===== src/rtl/trace_pkg.sv =====
// trace_pkg
// Shared types and widths for the commit trace buffer.
//
// Contents:
//   XLEN, REG_IDX_W  : architectural data width and register index width
//   trace_rec_t      : full trace record {pc, rd, data, wb, tstamp}
//   trace_core_t     : the same record without the cycle stamp, stored
//                      when TRACE_TIMESTAMP_EN is not defined
//   make_core_rec()  : builds a record and folds writes to x0 into non-writes
//
// The stamp field is named tstamp because "time" is a reserved word.
package trace_pkg;

  localparam int XLEN      = 32;
  localparam int REG_IDX_W = 5;

  typedef struct packed {
    logic [XLEN-1:0]      pc;
    logic [REG_IDX_W-1:0] rd;
    logic [XLEN-1:0]      data;
    logic                 wb;
    logic [XLEN-1:0]      tstamp;
  } trace_rec_t;

  typedef struct packed {
    logic [XLEN-1:0]      pc;
    logic [REG_IDX_W-1:0] rd;
    logic [XLEN-1:0]      data;
    logic                 wb;
  } trace_core_t;

  // A write to x0 has no architectural effect, so it is logged as a
  // non-write with rd and data cleared.
  function automatic trace_core_t make_core_rec(
    input logic [XLEN-1:0]      pc,
    input logic                 wb_en,
    input logic [REG_IDX_W-1:0] rd,
    input logic [XLEN-1:0]      data
  );
    trace_core_t r;
    logic        wb_eff;
    wb_eff = wb_en && (rd != '0);
    r.pc   = pc;
    r.wb   = wb_eff;
    r.rd   = wb_eff ? rd : '0;
    r.data = wb_eff ? data : '0;
    return r;
  endfunction

endpackage


===== src/rtl/trace_fifo.sv =====
// trace_fifo
// Generic first-word-fall-through FIFO. data_o always shows the head entry
// and reads as all-zero while the FIFO is empty.
//
// Parameters:
//   DEPTH : number of entries, power of two (2..64)
//   T     : element type
// Ports:
//   clk_i   : clock, all state updates on the rising edge
//   rst_i   : synchronous active-high reset, empties the FIFO
//   push_i  : write data_i; accepted when not full or when popping the
//             same cycle
//   data_i  : element to write
//   pop_i   : remove the head entry; ignored while empty
//   data_o  : head entry
//   full_o  : all DEPTH entries held
//   empty_o : no entries held
//   count_o : number of entries held
module trace_fifo #(
  parameter int  DEPTH = 8,
  parameter type T     = logic [7:0]
) (
  input  logic                   clk_i,
  input  logic                   rst_i,
  input  logic                   push_i,
  input  T                       data_i,
  input  logic                   pop_i,
  output T                       data_o,
  output logic                   full_o,
  output logic                   empty_o,
  output logic [$clog2(DEPTH):0] count_o
);

  localparam int                AW      = $clog2(DEPTH);
  localparam logic [AW:0]       FullCnt = (AW+1)'(DEPTH);
  localparam logic [AW:0]       CntOne  = (AW+1)'(1);
  localparam logic [AW-1:0]     PtrOne  = AW'(1);

  T              mem_q [DEPTH];
  logic [AW-1:0] wr_ptr_q, wr_ptr_d;
  logic [AW-1:0] rd_ptr_q, rd_ptr_d;
  logic [AW:0]   count_q, count_d;
  logic          push_ok, pop_ok;

  assign full_o  = (count_q == FullCnt);
  assign empty_o = (count_q == '0);
  assign count_o = count_q;

  // A pop in the same cycle frees the slot, so a push into a full FIFO is
  // still accepted when paired with a pop.
  assign pop_ok  = pop_i && !empty_o;
  assign push_ok = push_i && (!full_o || pop_ok);

  // Stale memory contents are masked so the head reads zero while empty.
  assign data_o = empty_o ? T'('0) : mem_q[rd_ptr_q];

  always_comb begin
    wr_ptr_d = wr_ptr_q;
    rd_ptr_d = rd_ptr_q;
    count_d  = count_q;
    if (push_ok) wr_ptr_d = wr_ptr_q + PtrOne;
    if (pop_ok)  rd_ptr_d = rd_ptr_q + PtrOne;
    if (push_ok && !pop_ok)      count_d = count_q + CntOne;
    else if (pop_ok && !push_ok) count_d = count_q - CntOne;
  end

  always_ff @(posedge clk_i) begin
    if (rst_i) begin
      wr_ptr_q <= '0;
      rd_ptr_q <= '0;
      count_q  <= '0;
    end else begin
      wr_ptr_q <= wr_ptr_d;
      rd_ptr_q <= rd_ptr_d;
      count_q  <= count_d;
    end
  end

  // Storage has no reset; entries are only visible once written.
  always_ff @(posedge clk_i) begin
    if (push_ok && !rst_i) mem_q[wr_ptr_q] <= data_i;
  end

endmodule


===== src/rtl/commit_trace_buffer.sv =====
// commit_trace_buffer
// Captures one record per retired instruction (PC, rd, write data) into a
// FWFT FIFO that drains through a valid/ready port. Records arriving while
// the FIFO is full and not being drained are dropped and counted.
//
// Optional feature macro: TRACE_TIMESTAMP_EN
//   defined   : a free-running 32-bit cycle counter is stored per record and
//               shown on trace_time
//   undefined : no counter or per-entry stamp storage; trace_time is 0
//
// Parameters: DEPTH (FIFO entries, power of two 2..64), CNT_W (drop counter)
// Ports:
//   clk, rst                           : clock, synchronous active-high reset
//   commit_valid, commit_pc            : retiring instruction and its PC
//   wb_en, wb_rd, wb_data              : register-file write of that instr.
//   trace_valid, trace_ready           : head record handshake
//   trace_pc/rd/data/wb/time           : head record fields
//   occupancy                          : entries held
//   overflow                           : sticky, a record was dropped
//   drop_cnt                           : dropped records, saturating
module commit_trace_buffer
  import trace_pkg::*;
#(
  parameter int DEPTH = 8,
  parameter int CNT_W = 16
) (
  input  logic                   clk,
  input  logic                   rst,
  input  logic                   commit_valid,
  input  logic [XLEN-1:0]        commit_pc,
  input  logic                   wb_en,
  input  logic [REG_IDX_W-1:0]   wb_rd,
  input  logic [XLEN-1:0]        wb_data,
  output logic                   trace_valid,
  input  logic                   trace_ready,
  output logic [XLEN-1:0]        trace_pc,
  output logic [REG_IDX_W-1:0]   trace_rd,
  output logic [XLEN-1:0]        trace_data,
  output logic                   trace_wb,
  output logic [XLEN-1:0]        trace_time,
  output logic [$clog2(DEPTH):0] occupancy,
  output logic                   overflow,
  output logic [CNT_W-1:0]       drop_cnt
);

`ifdef TRACE_TIMESTAMP_EN
  typedef trace_rec_t store_t;
`else
  typedef trace_core_t store_t;
`endif

  localparam logic [CNT_W-1:0] DropOne = CNT_W'(1);

  store_t           wr_rec, head_rec;
  trace_core_t      core_rec;
  logic             fifo_full, fifo_empty;
  logic             push, pop, drop;
  logic             overflow_q, overflow_d;
  logic [CNT_W-1:0] drop_cnt_q, drop_cnt_d;

  assign pop  = !fifo_empty && trace_ready;
  assign push = commit_valid && (!fifo_full || pop);
  assign drop = commit_valid && fifo_full && !pop;

`ifdef TRACE_TIMESTAMP_EN
  logic [XLEN-1:0] cycle_q;

  // Free-running stamp; the value in the push cycle is stored with the record.
  always_ff @(posedge clk) begin
    if (rst) cycle_q <= '0;
    else     cycle_q <= cycle_q + XLEN'(1);
  end
`endif

  always_comb begin
    core_rec = make_core_rec(commit_pc, wb_en, wb_rd, wb_data);
    wr_rec   = '0;
    wr_rec.pc   = core_rec.pc;
    wr_rec.rd   = core_rec.rd;
    wr_rec.data = core_rec.data;
    wr_rec.wb   = core_rec.wb;
`ifdef TRACE_TIMESTAMP_EN
    wr_rec.tstamp = cycle_q;
`endif
  end

  trace_fifo #(
    .DEPTH (DEPTH),
    .T     (store_t)
  ) u_fifo (
    .clk_i   (clk),
    .rst_i   (rst),
    .push_i  (push),
    .data_i  (wr_rec),
    .pop_i   (pop),
    .data_o  (head_rec),
    .full_o  (fifo_full),
    .empty_o (fifo_empty),
    .count_o (occupancy)
  );

  assign trace_valid = !fifo_empty;
  assign trace_pc    = head_rec.pc;
  assign trace_rd    = head_rec.rd;
  assign trace_data  = head_rec.data;
  assign trace_wb    = head_rec.wb;
`ifdef TRACE_TIMESTAMP_EN
  assign trace_time  = head_rec.tstamp;
`else
  assign trace_time  = '0;
`endif

  // Drop accounting: the counter saturates and overflow stays set until reset.
  always_comb begin
    overflow_d = overflow_q;
    drop_cnt_d = drop_cnt_q;
    if (drop) begin
      overflow_d = 1'b1;
      if (drop_cnt_q != '1) drop_cnt_d = drop_cnt_q + DropOne;
    end
  end

  always_ff @(posedge clk) begin
    if (rst) begin
      overflow_q <= 1'b0;
      drop_cnt_q <= '0;
    end else begin
      overflow_q <= overflow_d;
      drop_cnt_q <= drop_cnt_d;
    end
  end

  assign overflow = overflow_q;
  assign drop_cnt = drop_cnt_q;

endmodule

===== config.mk =====
export PLATFORM = ihp-sg13g2
export DESIGN_NAME = commit_trace_buffer
export DESIGN_NICKNAME = d
export VERILOG_FILES = /design/src/rtl/trace_pkg.sv /design/src/rtl/trace_fifo.sv /design/src/rtl/commit_trace_buffer.sv
export SDC_FILE = /design/constraint.sdc
export NUM_CORES = 1
export LEC_CHECK = 0
export ABC_AREA = 1
export BUFFER_PORTS_ARGS = -buffer_cell sg13g2_buf_2
export CAP_MARGIN = 5
export CORE_UTILIZATION = 35
export CTS_CLUSTER_DIAMETER = 80
export DETAILED_ROUTE_END_ITERATION = 8
export GPL_TIMING_DRIVEN = 0
export PLACE_DENSITY = 0.57
export SYNTH_ARGS = -nofsm -noshare
export SYNTH_HDL_FRONTEND = slang
export SYNTH_HIERARCHICAL = 1
export SYNTH_SLANG_ARGS = --single-unit

===== constraint.sdc =====
create_clock -name clk -period 5.3 [get_ports clk]
set_input_delay 0.265 -clock clk [delete_from_list [all_inputs] [get_ports clk]]
set_output_delay 0.265 -clock clk [all_outputs]
set_load 0.05 [all_outputs]

===== ihp-sg13g2_excerpts/config.mk =====
# From ihp-sg13g2/config.mk (excerpt)
# The design's config.mk overrides what is set with ?=.
export DONT_USE_CELLS += \
sg13g2_lgcp_1 \
sg13g2_sighold \
sg13g2_slgcp_1 \
sg13g2_dfrbp_2
export IO_PLACER_V ?= Metal2
export IO_PLACER_H ?= Metal3
export CORE_MARGIN ?= 17.5
export PLACE_DENSITY ?= 0.65
export MIN_ROUTING_LAYER    ?= Metal2
export MAX_ROUTING_LAYER    ?= Metal5

===== ihp-sg13g2_excerpts/tech.lef =====
# From ihp-sg13g2/lef/sg13g2_tech.lef (excerpt)
LAYER Metal1
  TYPE ROUTING ;
  DIRECTION HORIZONTAL ;
  PITCH 0.42 ;
  WIDTH 0.16 ;
END Metal1
LAYER Metal2
  TYPE ROUTING ;
  DIRECTION VERTICAL ;
  PITCH 0.48 ;
  WIDTH 0.20 ;
END Metal2
LAYER Metal3
  TYPE ROUTING ;
  DIRECTION HORIZONTAL ;
  PITCH 0.42 ;
  WIDTH 0.20 ;
END Metal3
LAYER Metal4
  TYPE ROUTING ;
  DIRECTION VERTICAL ;
  PITCH 0.48 ;
  WIDTH 0.20 ;
END Metal4
LAYER Metal5
  TYPE ROUTING ;
  DIRECTION HORIZONTAL ;
  PITCH 0.42 ;
  WIDTH 0.20 ;
END Metal5
# From ihp-sg13g2/lef/sg13g2_stdcell.lef (excerpt)
SITE CoreSite
  CLASS CORE ;
  SIZE 0.48 BY 3.78 ;
END CoreSite

===== ihp-sg13g2_excerpts/setRC.tcl =====
# From ihp-sg13g2/setRC.tcl (excerpt)
# kohm/um and pF/um, for estimates until the routed wires are extracted.
set_layer_rc -layer Metal2 -resistance 2.53519E-03 -capacitance 1.69121E-04
set_layer_rc -layer Metal3 -resistance 1.54329E-03 -capacitance 1.82832E-04
set_layer_rc -layer Metal4 -resistance 6.31424E-04 -capacitance 1.66454E-04
set_layer_rc -layer Metal5 -resistance 6.84051E-04 -capacitance 8.57431E-05
set_wire_rc -signal -resistance 2.07259E-03 -capacitance 1.73072E-04
set_wire_rc -clock -resistance 2.48603E-03 -capacitance 1.44812E-04

===== ihp-sg13g2_excerpts/cells.lib =====
/* Excerpt of the cell library that the flow read, with its values unchanged. It holds, for a
   selection of cell families, the type with the most total area after synthesis of the first run.
   It also covers part of the worst setup path after layout of the first run. Delay tables are given
   for some arcs of that path, cut to the rows and columns near its slews and loads. Further tables
   are examples, with their first few index points only. Other cells, attributes and tables are
   omitted. */
/* ihp-sg13g2/lib/sg13g2_stdcell_typ_1p20V_25C.lib */
library (sg13g2_stdcell_typ_1p20V_25C) {
  delay_model : table_lookup;
  capacitive_load_unit (1,pf);
  leakage_power_unit : "1pW";
  time_unit : "1ns";
  voltage_unit : "1V";
  nom_temperature : 25;
  nom_voltage : 1.2;
  operating_conditions (sg13g2_stdcell_typ_1p20V_25C) {
    process : 1;
    temperature : 25;
    voltage : 1.2;
  }
  lu_table_template (TIMING_DELAY_7x7ds1) {
    variable_1 : input_net_transition;
    variable_2 : total_output_net_capacitance;
  }
  power_lut_template (passive_POWER_7x1ds1) {
    variable_1 : input_transition_time;
  }
  cell (sg13g2_a21oi_1) {
    area : 9.072;
    cell_leakage_power : 114.477;
    pin (Y) {
      direction : "output";
      function : "!((A1*A2)+B1)";
    }
    pin (A1) {
      direction : "input";
      capacitance : 0.00301392;
    }
    pin (A2) {
      direction : "input";
      capacitance : 0.00304949;
    }
    pin (B1) {
      direction : "input";
      capacitance : 0.00287829;
    }
  }
  cell (sg13g2_buf_8) {
    area : 23.5872;
    pin (X) {
      direction : "output";
      function : "A";
      timing () {
        related_pin : "A";
        timing_sense : positive_unate;
        timing_type : combinational;
        cell_rise (TIMING_DELAY_7x7ds1) {
          index_1 ("0.0186, 0.0966");
          index_2 ("0.001, 0.1872");
          values ( \
            "0.0558704, 0.128711", \
            "0.0936785, 0.167695" \
          );
        }
      }
    }
    pin (A) {
      direction : "input";
      capacitance : 0.00856578;
    }
  }
  cell (sg13g2_dfrbpq_1) {
    area : 48.9888;
    cell_leakage_power : 510.516;
    pin (Q) {
      direction : "output";
      function : "IQ";
      timing () {
        related_pin : "CLK";
        timing_sense : non_unate;
        timing_type : rising_edge;
        cell_rise (TIMING_DELAY_7x7ds1) {
          index_1 ("0.0186, 0.0966");
          index_2 ("0.001, 0.0234");
          values ( \
            "0.156312, 0.221556", \
            "0.193883, 0.259702" \
          );
        }
      }
    }
    pin (CLK) {
      direction : "input";
      capacitance : 0.00276968;
      internal_power () {
        rise_power (passive_POWER_7x1ds1) {
          index_1 ("0.0186, 0.0966");
          values ( \
            "0.0110468, 0.0106605" \
          );
        }
      }
    }
    pin (D) {
      direction : "input";
      capacitance : 0.00141962;
    }
    pin (RESET_B) {
      direction : "input";
      capacitance : 0.00508666;
    }
    ff (IQ,IQN) {
      clear : "RESET_B'";
      clocked_on : "CLK";
      next_state : "D";
    }
  }
  cell (sg13g2_nand2_1) {
    area : 7.2576;
    cell_leakage_power : 81.2456;
    pin (Y) {
      direction : "output";
      function : "!(A*B)";
    }
    pin (A) {
      direction : "input";
      capacitance : 0.00288593;
    }
    pin (B) {
      direction : "input";
      capacitance : 0.00297812;
    }
  }
  cell (sg13g2_nand2_2) {
    area : 10.8864;
    pin (Y) {
      direction : "output";
      function : "!(A*B)";
      timing () {
        related_pin : "B";
        timing_sense : negative_unate;
        timing_type : combinational;
        cell_fall (TIMING_DELAY_7x7ds1) {
          index_1 ("0.0966, 0.174, 0.3294");
          index_2 ("0.001, 0.0468, 0.078");
          values ( \
            "0.0573555, 0.170153, 0.237361", \
            "0.0707263, 0.201703, 0.271956", \
            "0.0874377, 0.253501, 0.332187" \
          );
        }
      }
    }
    pin (A) {
      direction : "input";
      capacitance : 0.00559162;
    }
    pin (B) {
      direction : "input";
      capacitance : 0.00571313;
    }
  }
  cell (sg13g2_nor2b_1) {
    area : 9.072;
    pin (Y) {
      direction : "output";
      function : "!(A+!B_N)";
      timing () {
        related_pin : "A";
        timing_sense : negative_unate;
        timing_type : combinational;
        cell_fall (TIMING_DELAY_7x7ds1) {
          index_1 ("0.174, 0.3294");
          index_2 ("0.001, 0.0234");
          values ( \
            "0.0544813, 0.15415", \
            "0.0687593, 0.205549" \
          );
        }
      }
    }
    pin (A) {
      direction : "input";
      capacitance : 0.00292348;
    }
    pin (B_N) {
      direction : "input";
      capacitance : 0.00226593;
    }
  }
  cell (sg13g2_o21ai_1) {
    area : 9.072;
    cell_leakage_power : 126.64;
    pin (Y) {
      direction : "output";
      function : "!((A1+A2)*B1)";
      timing () {
        related_pin : "A2";
        timing_sense : negative_unate;
        timing_type : combinational;
        cell_rise (TIMING_DELAY_7x7ds1) {
          index_1 ("0.174, 0.3294");
          index_2 ("0.001, 0.0234");
          values ( \
            "0.108542, 0.286795", \
            "0.138326, 0.351492" \
          );
        }
      }
    }
    pin (A1) {
      direction : "input";
      capacitance : 0.00337155;
    }
    pin (A2) {
      direction : "input";
      capacitance : 0.0033406;
    }
    pin (B1) {
      direction : "input";
      capacitance : 0.00320963;
    }
  }
}

Yosys cells after proc, flatten, opt, wreduce, memory -nomap -nowiden

Memories as Yosys holds them, arrays and structs flattened. A register that Yosys moved wholly into a read port is not among the register bits.
Index checks and enable logic that the tools add are counted.

Multiplexer cells: 9
Equality and inequality tests: 2
Multipliers: 0
Order comparisons: 0
Add/sub/neg operators: 5
Reductions and logical operators: 22
Divide/modulo/power cells: 0
Bitwise logic cells: 0
Shifts and indexed selects: 0

Operators by type and width:

| operator                                          | count |
|---|---|
| two-way mux 70 bit                                | 1 |
| two-way mux 32 bit                                | 1 |
| adder 16 x 1 -> 16 bit (second input constant)    | 1 |
| inequality test 16 bit (second input constant)    | 1 |
| logical AND 1 bit                                 | 10 |
| two-way mux 4 bit                                 | 2 |
| adder 3 x 1 -> 3 bit (second input constant)      | 2 |
| zero test 1 bit                                   | 6 |
| two-way mux 3 bit                                 | 2 |
| two-way mux 5 bit                                 | 1 |
| nonzero test 5 bit                                | 1 |
| adder 4 x 1 -> 4 bit (second input constant)      | 1 |
| == test 4 bit (second input constant)             | 1 |
| zero test 4 bit                                   | 1 |
| subtractor 4 x 1 -> 4 bit (second input constant) | 1 |
| logical OR 1 bit                                  | 2 |
| two-way mux 1 bit                                 | 2 |
| AND reduction 2 bit                               | 1 |
| nonzero test 2 bit                                | 1 |

Memory bits (writable): 560
Bits in latches: 0
Bits in registers: 27
Logic and storage cells: 44
Memories: 1
ROM bits: 0

Memories:

| name         | depth | bits a word | read ports | clocked after memory_dff | wr ports | line             | RTL |
|---|---|---|---|---|---|---|---|
| u_fifo.mem_q | 8     | 70          | 1          | 1                        | 1        | trace_fifo.sv:39 | `T mem_q [DEPTH];` |

Logic depth before layout (Yosys ltp)

Gate-level depths: netlist of the first run.

Depth in word-level cells: 10
Gate-level depth with buffers: 21
Gate-level depth less buffers: 16

Hierarchy

Netlist of the first run, hierarchy kept.

By module, submodules not included:

| module              | instances | cells an instance | seq. area each (sq um) | area each (sq um) |
|---|---|---|---|---|
| trace_fifo          | 1         | 3006              | 28070.6                | 50307.0 |
| commit_trace_buffer | 1         | 199               | 832.8                  | 2344.2 |

Least setup slack after synthesis of the first run

Ideal clock, no wire load.

Path kind: reg2reg
From: reg u_fifo.count_q[2], in the netlist u_fifo/count_o[2]
To: mem u_fifo/mem_q[2][0] (netlist name)
Path buffers: 6
Arrival: 1.911 ns
Path slack: 3.261 ns
Stages on the path, launching flop included: 21
Cells stage by stage: dfrbpq_1 > buf_8 > nor2_1 > nand2_2 > buf_8 > buf_1 > inv_1 > nor2b_1 > nor2b_1 > nor2b_1 > nand2_2 > nor2_2 > inv_4 > nor2_2 > inv_2 > nor2_2 > nand2_2 > buf_8 > buf_16 > buf_16 > o21ai_1

Word-level cells in the longest chain between the ends: 9

Ends and longest elaborated chain:

| item                                    | line                      | RTL |
|---|---|---|
| start: declaration                      | trace_fifo.sv:42          | `logic [AW:0] count_q, count_d;` |
| start signal: assignment                | trace_fifo.sv:75          | `count_q <= count_d;` |
| zero test 4 bit                         | trace_fifo.sv:46          | `assign empty_o = (count_q == '0);` |
| named net fifo_empty                    | commit_trace_buffer.sv:56 | `logic fifo_full, fifo_empty;` |
| zero test 1 bit                         | commit_trace_buffer.sv:61 | `assign pop = !fifo_empty && trace_ready;` |
| logical AND 1 bit                       | commit_trace_buffer.sv:61 |  |
| named net pop                           | commit_trace_buffer.sv:57 | `logic push, pop, drop;` |
| logical OR 1 bit                        | commit_trace_buffer.sv:62 | `assign push = commit_valid && (!fifo_full \|\| pop);` |
| logical AND 1 bit                       | commit_trace_buffer.sv:62 |  |
| named net push                          | commit_trace_buffer.sv:57 |  |
| logical AND 1 bit                       | trace_fifo.sv:52          | `assign push_ok = push_i && (!full_o \|\| pop_ok);` |
| logical AND 1 bit                       | trace_fifo.sv:81          | `if (push_ok && !rst_i) mem_q[wr_ptr_q] <= data_i;` |
| two-way mux 1 bit                       | trace_fifo.sv:81          |  |
| two-way mux 1 bit (not written as such) | trace_fifo.sv:81          |  |
| end: declaration                        | trace_fifo.sv:39          |  |

The timed path passes the listed nets, and every way through them passes these cells.

Worst setup path after layout of the first run

From: reg u_fifo.count_q[0], in the netlist u_fifo/count_o[0]
To: mem u_fifo/mem_q[1][32] (netlist name)

The elaborated chain is that of the path after synthesis.

Cells and area after synthesis of the first run, for the excerpt's cell types

Instances and area:

| cell             | count | area of all instances (sq um) |
|---|---|---|
| dfrbpq_1         | 590   | 28903.4 |
| o21ai_1          | 849   | 7702.1 |
| nand2_1          | 581   | 4216.7 |
| a21oi_1          | 230   | 2086.6 |
| buf_8            | 22    | 518.9 |
| nor2b_1          | 40    | 362.9 |
| nand2_2          | 28    | 304.8 |
| other types (25) | 865   | 8555.9 |
| all cells        | 3205  | 52651.2 |

Worst setup path after layout of the first run, arc by arc

Extracted parasitics: loads include the wires, and delays are computed at the effective capacitance, not at the whole load.

Path kind: reg2reg
Clock arrival at the launching flip-flop: 0.3450 ns

Arc by arc:

| cell     | timing arc | edge in and out | wire delay to the input (ns) | input transition (ns) | load capacitance (pF) | arc delay (ns) |
|---|---|---|---|---|---|---|
| dfrbpq_1 | CLK->Q     | rise->rise      | 0.0000                       | 0.0242                | 0.0140                | 0.1969 |
| buf_8    | A->X       | rise->rise      | 0.0001                       | 0.0655                | 0.0335                | 0.0913 |
| nor2_2   | B->Y       | rise->fall      | 0.0005                       | 0.0312                | 0.0123                | 0.0385 |
| nand2_2  | A->Y       | fall->rise      | 0.0001                       | 0.0472                | 0.0106                | 0.0429 |
| buf_8    | A->X       | rise->rise      | 0.0001                       | 0.0371                | 0.0532                | 0.0838 |
| buf_1    | A->X       | rise->rise      | 0.0003                       | 0.0389                | 0.1210                | 0.3910 |
| buf_1    | A->X       | rise->rise      | 0.0069                       | 0.4920                | 0.0185                | 0.2106 |
| buf_1    | A->X       | rise->rise      | 0.0001                       | 0.0905                | 0.0434                | 0.2020 |
| inv_1    | A->Y       | rise->fall      | 0.0006                       | 0.1816                | 0.0265                | 0.1627 |
| nor2b_1  | A->Y       | fall->rise      | 0.0013                       | 0.1169                | 0.0252                | 0.2220 |
| nor2b_1  | A->Y       | rise->fall      | 0.0009                       | 0.2229                | 0.0076                | 0.0919 |
| nor2b_1  | A->Y       | fall->rise      | 0.0001                       | 0.0647                | 0.0158                | 0.1416 |
| nand2_2  | B->Y       | rise->fall      | 0.0001                       | 0.1488                | 0.0322                | 0.1510 |
| nor2_2   | B->Y       | fall->rise      | 0.0008                       | 0.1188                | 0.0200                | 0.1280 |
| nand4_1  | A->Y       | rise->fall      | 0.0002                       | 0.1116                | 0.0032                | 0.1053 |
| buf_2    | A->X       | fall->fall      | 0.0000                       | 0.0868                | 0.1443                | 0.2606 |
| buf_8    | A->X       | fall->fall      | 0.0066                       | 0.2285                | 0.1456                | 0.1887 |
| buf_4    | A->X       | fall->fall      | 0.0052                       | 0.0777                | 0.0233                | 0.1062 |
| buf_1    | A->X       | fall->fall      | 0.0003                       | 0.0332                | 0.0606                | 0.1965 |
| o21ai_1  | A2->Y      | fall->rise      | 0.0013                       | 0.1914                | 0.0052                | 0.1458 |

Arrival: 3.5277 ns
Required time: 5.4948 ns
Path slack: 1.9670 ns

==> impl_table.tex, run 1 <==
\begin{tabular}{lr}
\hline
Metric & Value \\
\hline
\multicolumn{2}{l}{\textbf{Worst setup path}} \\
Kind of end point of the critical path & register \\
Crit path kind & register to register \\
Critical-path maximum fanout & 8 \\
Arrival time reported for the critical path endpoint & 3.53 ns \\
Cell type with the highest occurrence count on the critical path & buf\_1 \\
Critical Path, Cell by Cell & buf\_8 -> nor2\_2 -> nand2\_2 -> buf\_8 -> buf\_1 -> buf\_1 -> buf\_1 -> inv\_1 -> nor2b\_1 -> nor2b\_1 -> nor2b\_1 -> nand2\_2 -> nor2\_2 -> nand4\_1 -> buf\_2 -> buf\_8 -> buf\_4 -> buf\_1 -> o21ai\_1 \\
Type of origin of the critical path & register \\
Count of buffer and inverter cells on the critical path & 10 \\
Cell family contributing the most delay on the critical path & buffers and inverters \\
Critical-path cell with the highest stage delay & buf\_1 \\
Worst Path Required & 5.49 ns \\
Crit-path max cell delay & 0.39 ns \\
\multicolumn{2}{l}{\textbf{Detailed routing}} \\
Number of DRC violations after detailed-routing iteration 0 & 1461 \\
Number of vias after detailed routing & 24411 \\
Count of unresolved DRC violations after routing & 0 \\
Number of detailed-routing iterations run before antenna repair & 5 \\
Final ANT Viol Nets & 0 \\
Uppermost routed layer & Metal5 \\
Final Routed Wirelength & 135 mm \\
Average via count per standard cell & 5.64 \\
Metal4 routed wirelength & 4.83 mm \\
Metal2 wire length & 66.6 mm \\
Final routed wire length divided by cell count & 31.2 um \\
Metal3 routed WL & 63.5 mm \\
\multicolumn{2}{l}{\textbf{Clocking}} \\
Sink count of the clock tree & 590 \\
Inserted Clock Buffers & 94 \\
Clock-pin slew reported for the worst setup and hold paths after clock tree synthesis & 0.02 ns \\
Insertion delay of the later-clocked pin in the worst-skew pair & 0.35 ns \\
Post-CTS setup buffer count & 0 \\
Cell at the root of the clock tree & buf\_16 \\
Level count of the clock H-tree & 4 \\
Clock tree from TritonCTS & built \\
Number of buffers inserted for hold repair after clock tree synthesis & 1 \\
Maximum number of buffers from clock root to sink & 3 \\
Gates resized, CTS repair & 0 \\
\multicolumn{2}{l}{\textbf{Layout}} \\
Total non-filler cell area in the finished layout & 64900 um2 \\
Final core utilization & 43.4\% \\
Count of placed standard cells in the final layout, fillers left out & 4327 \\
Number of antenna diodes & 0 \\
Fraction of final layout cells sized beyond drive strength 1 & 10.6\% \\
Total number of nets in the final design & 4389 \\
Layout area overhead & 23.2\% \\
\multicolumn{2}{l}{\textbf{STA}} \\
Final Skew & 0.0193 ns \\
Final period demand of the worst path & 3.33 ns \\
Max-fanout violation count & 1 \\
Worst-margin pin slew & 0.503 ns \\
Count of final setup violators & 0 \\
Unrepaired setup endpoints after global routing & false \\
Relative slew margins & 79.9\% \\
Maximum operating frequency & 300 MHz \\
Summed negative setup slack over all endpoints & 0 ns \\
Final-report hold violation count & 0 \\
Final slew viol count & 0 \\
Part of the cycle the worst path needs & 62.9\% \\
Hold slack final & 0.0970 ns \\
\multicolumn{2}{l}{\textbf{Yosys}} \\
Total standard cell area after synthesis & 52700 um2 \\
Count of mapped cells out of synthesis & 3205 \\
Top flip-flop cell by instance count after synthesis & dfrbpq\_1 \\
Post-synthesis average cell area & 16.4 um2 \\
Post-synth top area share & 54.9\% \\
Area leader, netlist & dfrbpq\_1 \\
Synthesized flop and latch total & 590 \\
Sequential element share of the synthesized area & 54.9\% \\
Total number of yosys warnings & 4 \\
Number of library cell types mapped by synthesis & 32 \\
Largest cells by area after synthesis & dfrbpq\_1 (55\%), o21ai\_1 (15\%), nand2\_1 (8.0\%) \\
\multicolumn{2}{l}{\textbf{GRT}} \\
Maximum number of pins on one net before global-route repair & 17 \\
Initial antenna violation count & 2 \\
Total gr overflow & 0 \\
First-pass GRT wire length & 194 mm \\
Number of global-route vias before repair & 25143 \\
Overall track demand over capacity in global routing & 9.65\% \\
\multicolumn{2}{l}{\textbf{Flow run}} \\
Maximum Capacitance Violations & 0 \\
\multicolumn{2}{l}{\textbf{Floorplan}} \\
Initial cell density of the core & 35.3\% \\
Placeable core area & 149000 um2 \\
Die H & 423 um \\
Die area & 179000 um2 \\
Count of boundary I/O pins & 198 \\
TAP cells & 0 \\
Overall die width & 423 um \\
Cell Rows & 102 \\
\multicolumn{2}{l}{\textbf{Outcome}} \\
Violations in the final reports & max-fanout violations \\
Result of the run & finished with violations \\
\multicolumn{2}{l}{\textbf{Pwr}} \\
Leakage Power & 5.60 uW \\
Worst ir drop on vdd & 0.00817 V \\
Pwr per Cell Area & 240 nW/um2 \\
\multicolumn{2}{l}{\textbf{Place}} \\
DP HPWL & 103 mm \\
Number of port buffers & 165 \\
Final Wtd Congestion & 0.473 \\
Cell total after placement & 4216 \\
Area after DPL & 60300 um2 \\
\multicolumn{2}{l}{\textbf{Min path}} \\
Worst hold-check path type & primary input to register \\
\hline
\end{tabular}
## logic make-up after synthesis
family | synth area share, %
compound gates | 20.1
simple gates | 12.6
flops | 54.9
buf+inv | 9.87
mux | 2.41
xor+xnor | 0.110
other cells | 0.0414
## synthesized netlist by cell type, types with 28 or more instances
cell	n
buf_1	136
nor2_1	94
inv_1	248
nor2b_1	40
nand2b_1	71
a21oi_1	230
buf_4	52
dfrbpq_1	590
a22oi_1	70
nand2_1	581
nand2_2	28
buf_2	45
mux2_1	70
o21ai_1	849
## layout make-up
cell class | count | area (um2)
Clock inverter | 9 | 63.5
Tie cell | 622 | 4510
Fill cell | 9249 | 84500
Multi-Input combinational cell | 2079 | 18500
Timing Repair Buffer | 395 | 3190
Sequential cell | 590 | 28900
Inverter | 253 | 1390
Buffer | 280 | 3800
Clock buffer | 99 | 4470
## power breakdown
part / internal, uW / switching (uW)
clock: 2710 / 1420
sequential: 7620 / 328
combinational: 1110 / 2370
total: 11400 / 4120
## sequential cells by signal, indices dropped and copies added (netlist names), named ones only
name             count
u_fifo/wr_ptr_q      3
u_fifo/rd_ptr_q      3
drop_cnt            16
u_fifo/mem_q       560
overflow             1
u_fifo/count_o       4
## per-layer routing
layer	up-vias	GRT usage, %
Metal4	6	0.433
Metal1	12731	-
Metal2	11163	22.0
Metal3	511	16.6
Metal5	-	0
## through the flow
stage	worst slack, ns	total power (uW)
CTS	1.77	15600
finish	1.97	15600
global placement	2.62	11300
detailed placement	1.81	11500
global route	1.47	16200
floorplan	3.26	10200
## worst reg2reg max path: cells and delay by family (launching register included)
family                 cells  stage delay (ns)
flip-flops                 1             0.20
AO/OA/AOI/OAI              1             0.15
AND/OR/NAND/NOR            8             0.92
buffers and inverters     10             1.91
## path summary, 6_finish.rpt
check | start | to | slack, ns | cells past startpoint
worst max-delay path | u_fifo/count_o[0] | u_fifo/mem_q[1][32] | 1.97 | 19
worst min-delay path | commit_pc[29] | u_fifo/mem_q[3][67] | 0.1 | 3
worst max register to register | u_fifo/count_o[0] | u_fifo/mem_q[1][32] | 1.97 | 19
worst min register to register | u_fifo/mem_q[5][53] | u_fifo/mem_q[5][53] | 0.28 | 2
## cells in the final DEF (no fill, tap or decap)
cell and instances:
dlygate4sd3_1 3, a21oi_1 230, xnor2_1 4, nor3_2 3, a221oi_1 1, mux2_1 70
buf_4 52, tiehi 590, buf_2 210, nor2_2 9, buf_16 123, or2_1 1
buf_8 23, dfrbpq_1 590, buf_1 363, tielo 32, and3_1 1, inv_2 5
nand2_1 581, inv_1 253, nor2_1 94, nand4_1 4, a21oi_2 1, o21ai_1 849
nor2b_1 40, and2_1 2, nor3_1 5, nor4_1 1, nand3_1 14, nand2_2 28
nand2b_1 71, inv_4 4, a22oi_1 70
Power figures use the tool's default switching activity.
==> run 2: changes to the inputs <==
--- a/config.mk
+++ b/config.mk
@@ -5,7 +5,7 @@
 export SDC_FILE = /design/constraint.sdc
 export NUM_CORES = 1
 export LEC_CHECK = 0
-export ABC_AREA = 1
+export ABC_AREA = 0
 export BUFFER_PORTS_ARGS = -buffer_cell sg13g2_buf_2
 export CAP_MARGIN = 5
 export CORE_UTILIZATION = 35
==> constraint.sdc (replaced) <==
create_clock -name clk -period 3.1 [get_ports clk]
set_input_delay 0.155 -clock clk [delete_from_list [all_inputs] [get_ports clk]]
set_output_delay 0.155 -clock clk [all_outputs]
set_load 0.05 [all_outputs]
==> impl_table.tex, run 2 <==
\begin{tabular}{lr}
\hline
Metric & Value \\
\hline
\multicolumn{2}{l}{\textbf{Yosys}} \\
Top cells by instance count after synthesis & dfrbpq\_1 (590), mux2\_1 (564), mux4\_1 (140), buf\_1 (125), inv\_1 (83) \\
Mux contribution to synthesized area & 30.4\% \\
Largest cells by area after synthesis & dfrbpq\_1 (56\%), mux2\_1 (20\%), mux4\_1 (10\%) \\
Dominant combinational cell family by area after synthesis & multiplexers \\
Synthesized flop and latch total & 590 \\
Total number of yosys warnings & 4 \\
Total standard cell area after synthesis & 51200 um2 \\
Most frequent cell after synthesis & dfrbpq\_1 \\
Post-synthesis average cell area & 27.5 um2 \\
Compound-gate portion of the synthesized area & 2.13\% \\
Top flip-flop cell by instance count after synthesis & dfrbpq\_1 \\
Sequential element share of the synthesized area & 56.5\% \\
Post-synth top area share & 56.5\% \\
Count of mapped cells out of synthesis & 1864 \\
Area leader, netlist & dfrbpq\_1 \\
Simple-gate share of the synthesized area & 2.59\% \\
Number of library cell types mapped by synthesis & 41 \\
Share of the synthesized netlist area taken by xor and xnor gates & 0.198\% \\
\multicolumn{2}{l}{\textbf{Worst setup path}} \\
Critical-path cell with the highest stage delay & buf\_1 \\
Critical Path, Cell by Cell & buf\_16 -> or4\_1 -> buf\_2 -> inv\_2 -> nand2b\_2 -> inv\_4 -> buf\_8 -> buf\_1 -> nor2b\_2 -> a21oi\_2 -> buf\_8 -> nand4\_1 -> buf\_8 -> buf\_16 -> buf\_1 -> mux2\_1 \\
Kind of end point of the critical path & register \\
Cell type with the highest occurrence count on the critical path & buf\_8 \\
Type of origin of the critical path & register \\
Critical-path maximum fanout & 8 \\
Worst Reg2Reg Path Length in Cells & 16 \\
Crit path kind & register to register \\
Startpoint of the worst-slack reg-to-reg timing path & u\_fifo/count\_o[3] \\
Worst R2R Setup Slack & 0.67 ns \\
Count of buffer and inverter cells on the critical path & 10 \\
Crit-path max cell delay & 0.32 ns \\
Arrival time reported for the critical path endpoint & 2.65 ns \\
Cell family contributing the most delay on the critical path & buffers and inverters \\
Worst Path Required & 3.32 ns \\
Worst R2R End & u\_fifo/mem\_q[7][5] \\
\multicolumn{2}{l}{\textbf{Clocking}} \\
Insertion delay of the later-clocked pin in the worst-skew pair & 0.34 ns \\
Sink count of the clock tree & 590 \\
Level count of the clock H-tree & 4 \\
Clock tree from TritonCTS & built \\
Number of buffers inserted for hold repair after clock tree synthesis & 0 \\
Cell at the root of the clock tree & buf\_16 \\
Clock-pin slew reported for the worst setup and hold paths after clock tree synthesis & 0.03 ns \\
Post-CTS setup buffer count & 0 \\
Gates resized, CTS repair & 0 \\
Inserted Clock Buffers & 95 \\
Maximum number of buffers from clock root to sink & 3 \\
\multicolumn{2}{l}{\textbf{GRT}} \\
First-pass GRT wire length & 151 mm \\
Initial antenna violation count & 0 \\
Total gr overflow & 0 \\
Number of global-route vias before repair & 18125 \\
Overall track demand over capacity in global routing & 7.75\% \\
Maximum number of pins on one net before global-route repair & 17 \\
\multicolumn{2}{l}{\textbf{Detailed routing}} \\
Final routed wire length divided by cell count & 36.9 um \\
Count of unresolved DRC violations after routing & 0 \\
Final Routed Wirelength & 105 mm \\
Number of DRC violations after detailed-routing iteration 0 & 535 \\
Average via count per standard cell & 5.69 \\
Final ANT Viol Nets & 0 \\
Number of vias after detailed routing & 16120 \\
Number of detailed-routing iterations run before antenna repair & 4 \\
\multicolumn{2}{l}{\textbf{Place}} \\
Final Wtd Congestion & 0.488 \\
Number of port buffers & 132 \\
DP HPWL & 76.6 mm \\
Cell total after placement & 2721 \\
\multicolumn{2}{l}{\textbf{Layout}} \\
Fraction of final layout cells sized beyond drive strength 1 & 12.8\% \\
Count of placed standard cells in the final layout, fillers left out & 2831 \\
Most frequent cells in the layout & dfrbpq\_1 (590), tiehi (590), mux2\_1 (564) \\
Number of antenna diodes & 0 \\
Total number of nets in the final design & 2892 \\
Most flop-heavy register & u\_fifo/mem\_q \\
Layout area overhead & 21.6\% \\
Number of flip-flops in the largest register & 560 \\
\multicolumn{2}{l}{\textbf{Flow run}} \\
Maximum Capacitance Violations & 0 \\
\multicolumn{2}{l}{\textbf{STA}} \\
Final Skew & 0.00804 ns \\
Relative slew margins & 78.8\% \\
Max-fanout violation count & 1 \\
Final-report hold violation count & 0 \\
Worst-margin pin slew & 0.533 ns \\
Maximum operating frequency & 411 MHz \\
Final period demand of the worst path & 2.43 ns \\
Part of the cycle the worst path needs & 78.4\% \\
Count of final setup violators & 0 \\
Final slew viol count & 0 \\
Hold slack final & 0.0713 ns \\
Unrepaired setup endpoints after global routing & false \\
Summed negative setup slack over all endpoints & 0 ns \\
\multicolumn{2}{l}{\textbf{Pwr}} \\
Total design power & 21400 uW \\
Leakage Power & 5.60 uW \\
Pwr per Cell Area & 344 nW/um2 \\
Worst ir drop on vdd & 0.00409 V \\
\multicolumn{2}{l}{\textbf{Floorplan}} \\
Initial cell density of the core & 35.4\% \\
Placeable core area & 144000 um2 \\
Overall die width & 417 um \\
TAP cells & 0 \\
Die H & 417 um \\
Count of boundary I/O pins & 198 \\
Cell Rows & 100 \\
Die area & 174000 um2 \\
\multicolumn{2}{l}{\textbf{Outcome}} \\
Violations in the final reports & max-fanout violations \\
Result of the run & finished with violations \\
\multicolumn{2}{l}{\textbf{Min path}} \\
Worst hold path startpoint & rst \\
End point of the worst hold path & u\_fifo/rd\_ptr\_q[2] \\
Worst hold-check path type & primary input to register \\
Hold path depth & 3 \\
\hline
\end{tabular}
## run 2: changes by cell type after synthesis, sizes merged, moves of 32 or more
| cell | change |
|---|---|
| nand2b | -67 |
| and2 | +41 |
| mux4 | +140 |
| nor2 | -87 |
| inv | -167 |
| mux2 | +494 |
| o21ai | -844 |
| a21oi | -208 |
| buf | -46 |
| nor2b | -32 |
| nand2 | -594 |
## run 2: where the power goes
group / total [uW] / switching [uW] / internal (uW)
Combinational: 2350 / 1190 / 1170
Clock: 7090 / 2390 / 4700
Sequential: 12000 / 323 / 11600
## run 2: worst reg2reg max path: stages, from the launching register on
cell	delay, ns
dfrbpq_1	0.22
buf_16	0.10
or4_1	0.20
buf_2	0.11
inv_2	0.07
nand2b_2	0.16
inv_4	0.05
buf_8	0.08
buf_1	0.15
nor2b_2	0.11
a21oi_2	0.09
buf_8	0.10
nand4_1	0.07
buf_8	0.15
buf_16	0.11
buf_1	0.32
mux2_1	0.25
## run 2: worst max-delay path by stage
stage / cells after the start / slack, ns / end / startpoint
after global routing: 16 / 0.44 / u_fifo/mem_q[7][39] / u_fifo/count_o[3]
final: 16 / 0.67 / u_fifo/mem_q[7][5] / u_fifo/count_o[3]
after global placement: 14 / 1.14 / u_fifo/mem_q[3][50] / u_fifo/count_o[3]
after detailed placement: 16 / 0.65 / u_fifo/mem_q[3][41] / u_fifo/count_o[3]
after CTS: 8 / 0.60 / trace_pc[18] / register
after floorplan: 14 / 1.23 / u_fifo/mem_q[3][0] / u_fifo/count_o[3]
## run 2: kinds of logic (layout without fill, tap and decap cells)
family / after synthesis / in the layout
mux: 704 / 704
simple gates: 137 / 137
compound gates: 103 / 103
flops: 590 / 590
buf+inv: 320 / 668
other cells: 3 / 622
xor+xnor: 7 / 7
## run 2: layout make-up
type                            instances  area, um2
Inverter                               86        477
Tie cell                              622       4510
Buffer                                234       3700
Sequential cell                       590      28900
Timing Repair Buffer                  238       1970
Multi-Input combinational cell        951      18100
Fill cell                            8177      82200
Clock inverter                          9       61.7
Clock buffer                          101       4540
## run 2: layer usage
| metal | track usage, % | wire [um] | share of wire (%) | vias up |
|---|---|---|---|---|
| Metal5 | 0 | 1 | 0.00096 | - |
| Metal4 | 0 | 693 | 0.66 | 2 |
| Metal3 | 12.9 | 47500 | 45 | 81 |
| Metal2 | 18.6 | 56400 | 54 | 7401 |
| Metal1 | - | - | - | 8636 |
## run 2: metrics by stage
stage,util (%),setup WS (ns),instance area (um2)
detailed placement,39.9,0.647,57700
finish,43.1,0.669,62300
global route,43.1,0.444,62300
CTS,43.1,0.596,62300
floorplan,-,1.23,55700
global placement,39.4,1.14,56900
==> run 3: changes to the inputs <==
--- a/config.mk
+++ b/config.mk
@@ -5,14 +5,14 @@
 export SDC_FILE = /design/constraint.sdc
 export NUM_CORES = 1
 export LEC_CHECK = 0
-export ABC_AREA = 0
+export ABC_AREA = 1
 export BUFFER_PORTS_ARGS = -buffer_cell sg13g2_buf_2
 export CAP_MARGIN = 5
 export CORE_UTILIZATION = 35
 export CTS_CLUSTER_DIAMETER = 80
 export DETAILED_ROUTE_END_ITERATION = 8
 export GPL_TIMING_DRIVEN = 0
-export PLACE_DENSITY = 0.57
+export PLACE_DENSITY = 0.59
 export SYNTH_ARGS = -nofsm -noshare
 export SYNTH_HDL_FRONTEND = slang
 export SYNTH_HIERARCHICAL = 1
==> constraint.sdc (replaced) <==
create_clock -name clk -period 2 [get_ports clk]
set_input_delay 0.1 -clock clk [delete_from_list [all_inputs] [get_ports clk]]
set_output_delay 0.1 -clock clk [all_outputs]
set_load 0.05 [all_outputs]
==> impl_table.tex, run 3 (synthesized netlist as in run 1, its figures left out) <==
\begin{tabular}{lr}
\hline
Metric & Value \\
\hline
\multicolumn{2}{l}{\textbf{Floorplan}} \\
Cell Rows & 102 \\
TAP cells & 0 \\
Initial cell density of the core & 35.3\% \\
Placeable core area & 149000 um2 \\
Die area & 179000 um2 \\
Count of boundary I/O pins & 198 \\
Overall die width & 423 um \\
Die H & 423 um \\
\multicolumn{2}{l}{\textbf{Clocking}} \\
Level count of the clock H-tree & 4 \\
Inserted Clock Buffers & 94 \\
Maximum number of buffers from clock root to sink & 3 \\
Insertion delay of the later-clocked pin in the worst-skew pair & 0.35 ns \\
Sink count of the clock tree & 590 \\
Cell at the root of the clock tree & buf\_16 \\
Clock tree from TritonCTS & built \\
Clock-pin slew reported for the worst setup and hold paths after clock tree synthesis & 0.02 ns \\
\multicolumn{2}{l}{\textbf{GRT}} \\
Overall track demand over capacity in global routing & 9.76\% \\
Total gr overflow & 0 \\
Number of global-route vias before repair & 25755 \\
Initial antenna violation count & 0 \\
First-pass GRT wire length & 198 mm \\
Maximum number of pins on one net before global-route repair & 17 \\
\multicolumn{2}{l}{\textbf{Worst setup path}} \\
Cell family contributing the most delay on the critical path & buffers and inverters \\
Crit-path max cell delay & 0.17 ns \\
Count of buffer and inverter cells on the critical path & 8 \\
Critical-path maximum fanout & 8 \\
Worst Path Required & 1.90 ns \\
Critical Path, Cell by Cell & inv\_1 -> buf\_4 -> buf\_8 -> buf\_2 -> buf\_8 -> buf\_2 -> buf\_4 -> o21ai\_1 -> o21ai\_1 -> o21ai\_1 -> a21oi\_2 -> buf\_8 \\
Critical-path cell with the highest stage delay & o21ai\_1 \\
Crit path kind & register to primary output \\
Arrival time reported for the critical path endpoint & 1.80 ns \\
Worst R2R Setup Slack & 0.14 ns \\
Startpoint of the worst-slack reg-to-reg timing path & u\_fifo/count\_o[0] \\
Kind of end point of the critical path & primary output \\
Type of origin of the critical path & register \\
\multicolumn{2}{l}{\textbf{Layout}} \\
Fraction of final layout cells sized beyond drive strength 1 & 16.6\% \\
Most frequent standard cell in the layout excluding fill and tap cells & o21ai\_1 \\
Layout area overhead & 32.7\% \\
Number of antenna diodes & 0 \\
Most frequent cells in the layout & o21ai\_1 (849), tiehi (590), dfrbpq\_1 (585) \\
Most flop-heavy register & u\_fifo/mem\_q \\
Total non-filler cell area in the finished layout & 69900 um2 \\
Number of flip-flops in the largest register & 560 \\
Count of placed standard cells in the final layout, fillers left out & 4447 \\
Total number of nets in the final design & 4510 \\
\multicolumn{2}{l}{\textbf{Pwr}} \\
Worst ir drop on vdd & 0.0111 V \\
Pwr per Cell Area & 616 nW/um2 \\
Leakage Power & 5.44 uW \\
\multicolumn{2}{l}{\textbf{STA}} \\
Unrepaired setup endpoints after global routing & true \\
Final Skew & 0.0208 ns \\
Final slew viol count & 0 \\
Worst-margin pin slew & 0.362 ns \\
Final-report hold violation count & 0 \\
Maximum operating frequency & 527 MHz \\
Final period demand of the worst path & 1.90 ns \\
Worst setup slack after layout & 0.104 ns \\
Part of the cycle the worst path needs & 94.8\% \\
Max-fanout violation count & 1 \\
Summed negative setup slack over all endpoints & 0 ns \\
Count of final setup violators & 0 \\
Relative slew margins & 85.6\% \\
\multicolumn{2}{l}{\textbf{Detailed routing}} \\
Count of unresolved DRC violations after routing & 0 \\
Number of vias after detailed routing & 25046 \\
Final ANT Viol Nets & 0 \\
Average via count per standard cell & 5.63 \\
Final Routed Wirelength & 138 mm \\
Final routed wire length divided by cell count & 30.9 um \\
Number of DRC violations after detailed-routing iteration 0 & 1311 \\
Number of detailed-routing iterations run before antenna repair & 5 \\
\multicolumn{2}{l}{\textbf{Place}} \\
Area after DPL & 60300 um2 \\
DP HPWL & 102 mm \\
Post-Place Setup Slack & -1.50 ns \\
Final Wtd Congestion & 0.472 \\
Number of port buffers & 165 \\
Cell total after placement & 4216 \\
\multicolumn{2}{l}{\textbf{Outcome}} \\
Violations in the final reports & max-fanout violations \\
Result of the run & finished with violations \\
\multicolumn{2}{l}{\textbf{Min path}} \\
Worst hold path startpoint & wb\_data[17] \\
Worst hold-check path type & primary input to register \\
\multicolumn{2}{l}{\textbf{Flow run}} \\
Maximum Capacitance Violations & 0 \\
\hline
\end{tabular}
-- run 3: cell count changes in the layout (fill, tap and decap cells not counted), moves of 58 or more --
cell,before,now
o21ai_1,5,849
nand2b_1,3,71
inv_1,87,247
nor2_1,16,93
nand2_1,13,579
buf_8,41,99
mux4_1,140,0
buf_2,150,233
buf_4,21,131
a21oi_1,21,181
mux2_1,564,70
-- run 3: worst reg2reg max path: stages, from the launching register on --
cell,delay (ns)
dfrbpq_2,0.19
nor2_2,0.04
nand2_2,0.06
buf_16,0.09
buf_16,0.07
inv_8,0.03
nor2b_2,0.08
buf_2,0.10
inv_2,0.02
nand3_1,0.05
nand2_2,0.08
nor2_2,0.09
inv_4,0.04
nor2_2,0.06
inv_2,0.04
nor2_2,0.08
nand2_2,0.06
buf_8,0.11
buf_16,0.11
buf_8,0.08
buf_16,0.07
buf_16,0.07
o21ai_1,0.10
-- run 3: stage by stage --
step,total power [uW],utilization (%),hold slack (ns)
finish,43000,46.8,0.0517
global route,44700,46.8,0.000816
CTS,42900,46.1,0.000544
detailed placement,30500,40.4,0.239
global placement,30000,39.3,0.272
floorplan,27100,-,0.153
-- run 3: final timing paths --
kind | endpoint | cells after the start
worst min register to register | u_fifo/rd_ptr_q[2] | 1
worst max-delay path | trace_data[19] | 12
worst max register to register | u_fifo/mem_q[2][58] | 22
worst min-delay path | u_fifo/mem_q[3][18] | 4
-- run 3: layout make-up --
class	instances	area (um2)
Timing Repair Buffer	524	7540
Clock inverter	7	45.4
Multi-Input combinational cell	2079	18800
Clock buffer	100	4510
Buffer	272	4110
Fill cell	8832	79500
Sequential cell	590	28900
Inverter	253	1410
Tie cell	622	4510
-- run 3: timing repair --
item                       in CTS  in global routing
hold endpoints to repair       52                  3
resized for setup             453                124
setup endpoints to repair     661                549
pin swaps                      13                 24
hold buffers                   52                  3
setup buffers                  59                 24
-- run 3: power breakdown --
group	switching [uW]	internal [uW]
clock network	3760	7240
registers	864	20200
logic	6770	4170
-- run 3: metal layers --
metal | vias up | part of all wire [%] | wire [um] | track usage (%)
Metal1 | 12975 | - | - | -
Metal2 | 11508 | 51 | 69500 | 22.6
Metal3 | 559 | 46 | 63700 | 16.7
Metal4 | 4 | 3.1 | 4230 | 0.174
Metal5 | - | 0.038 | 52 | 0
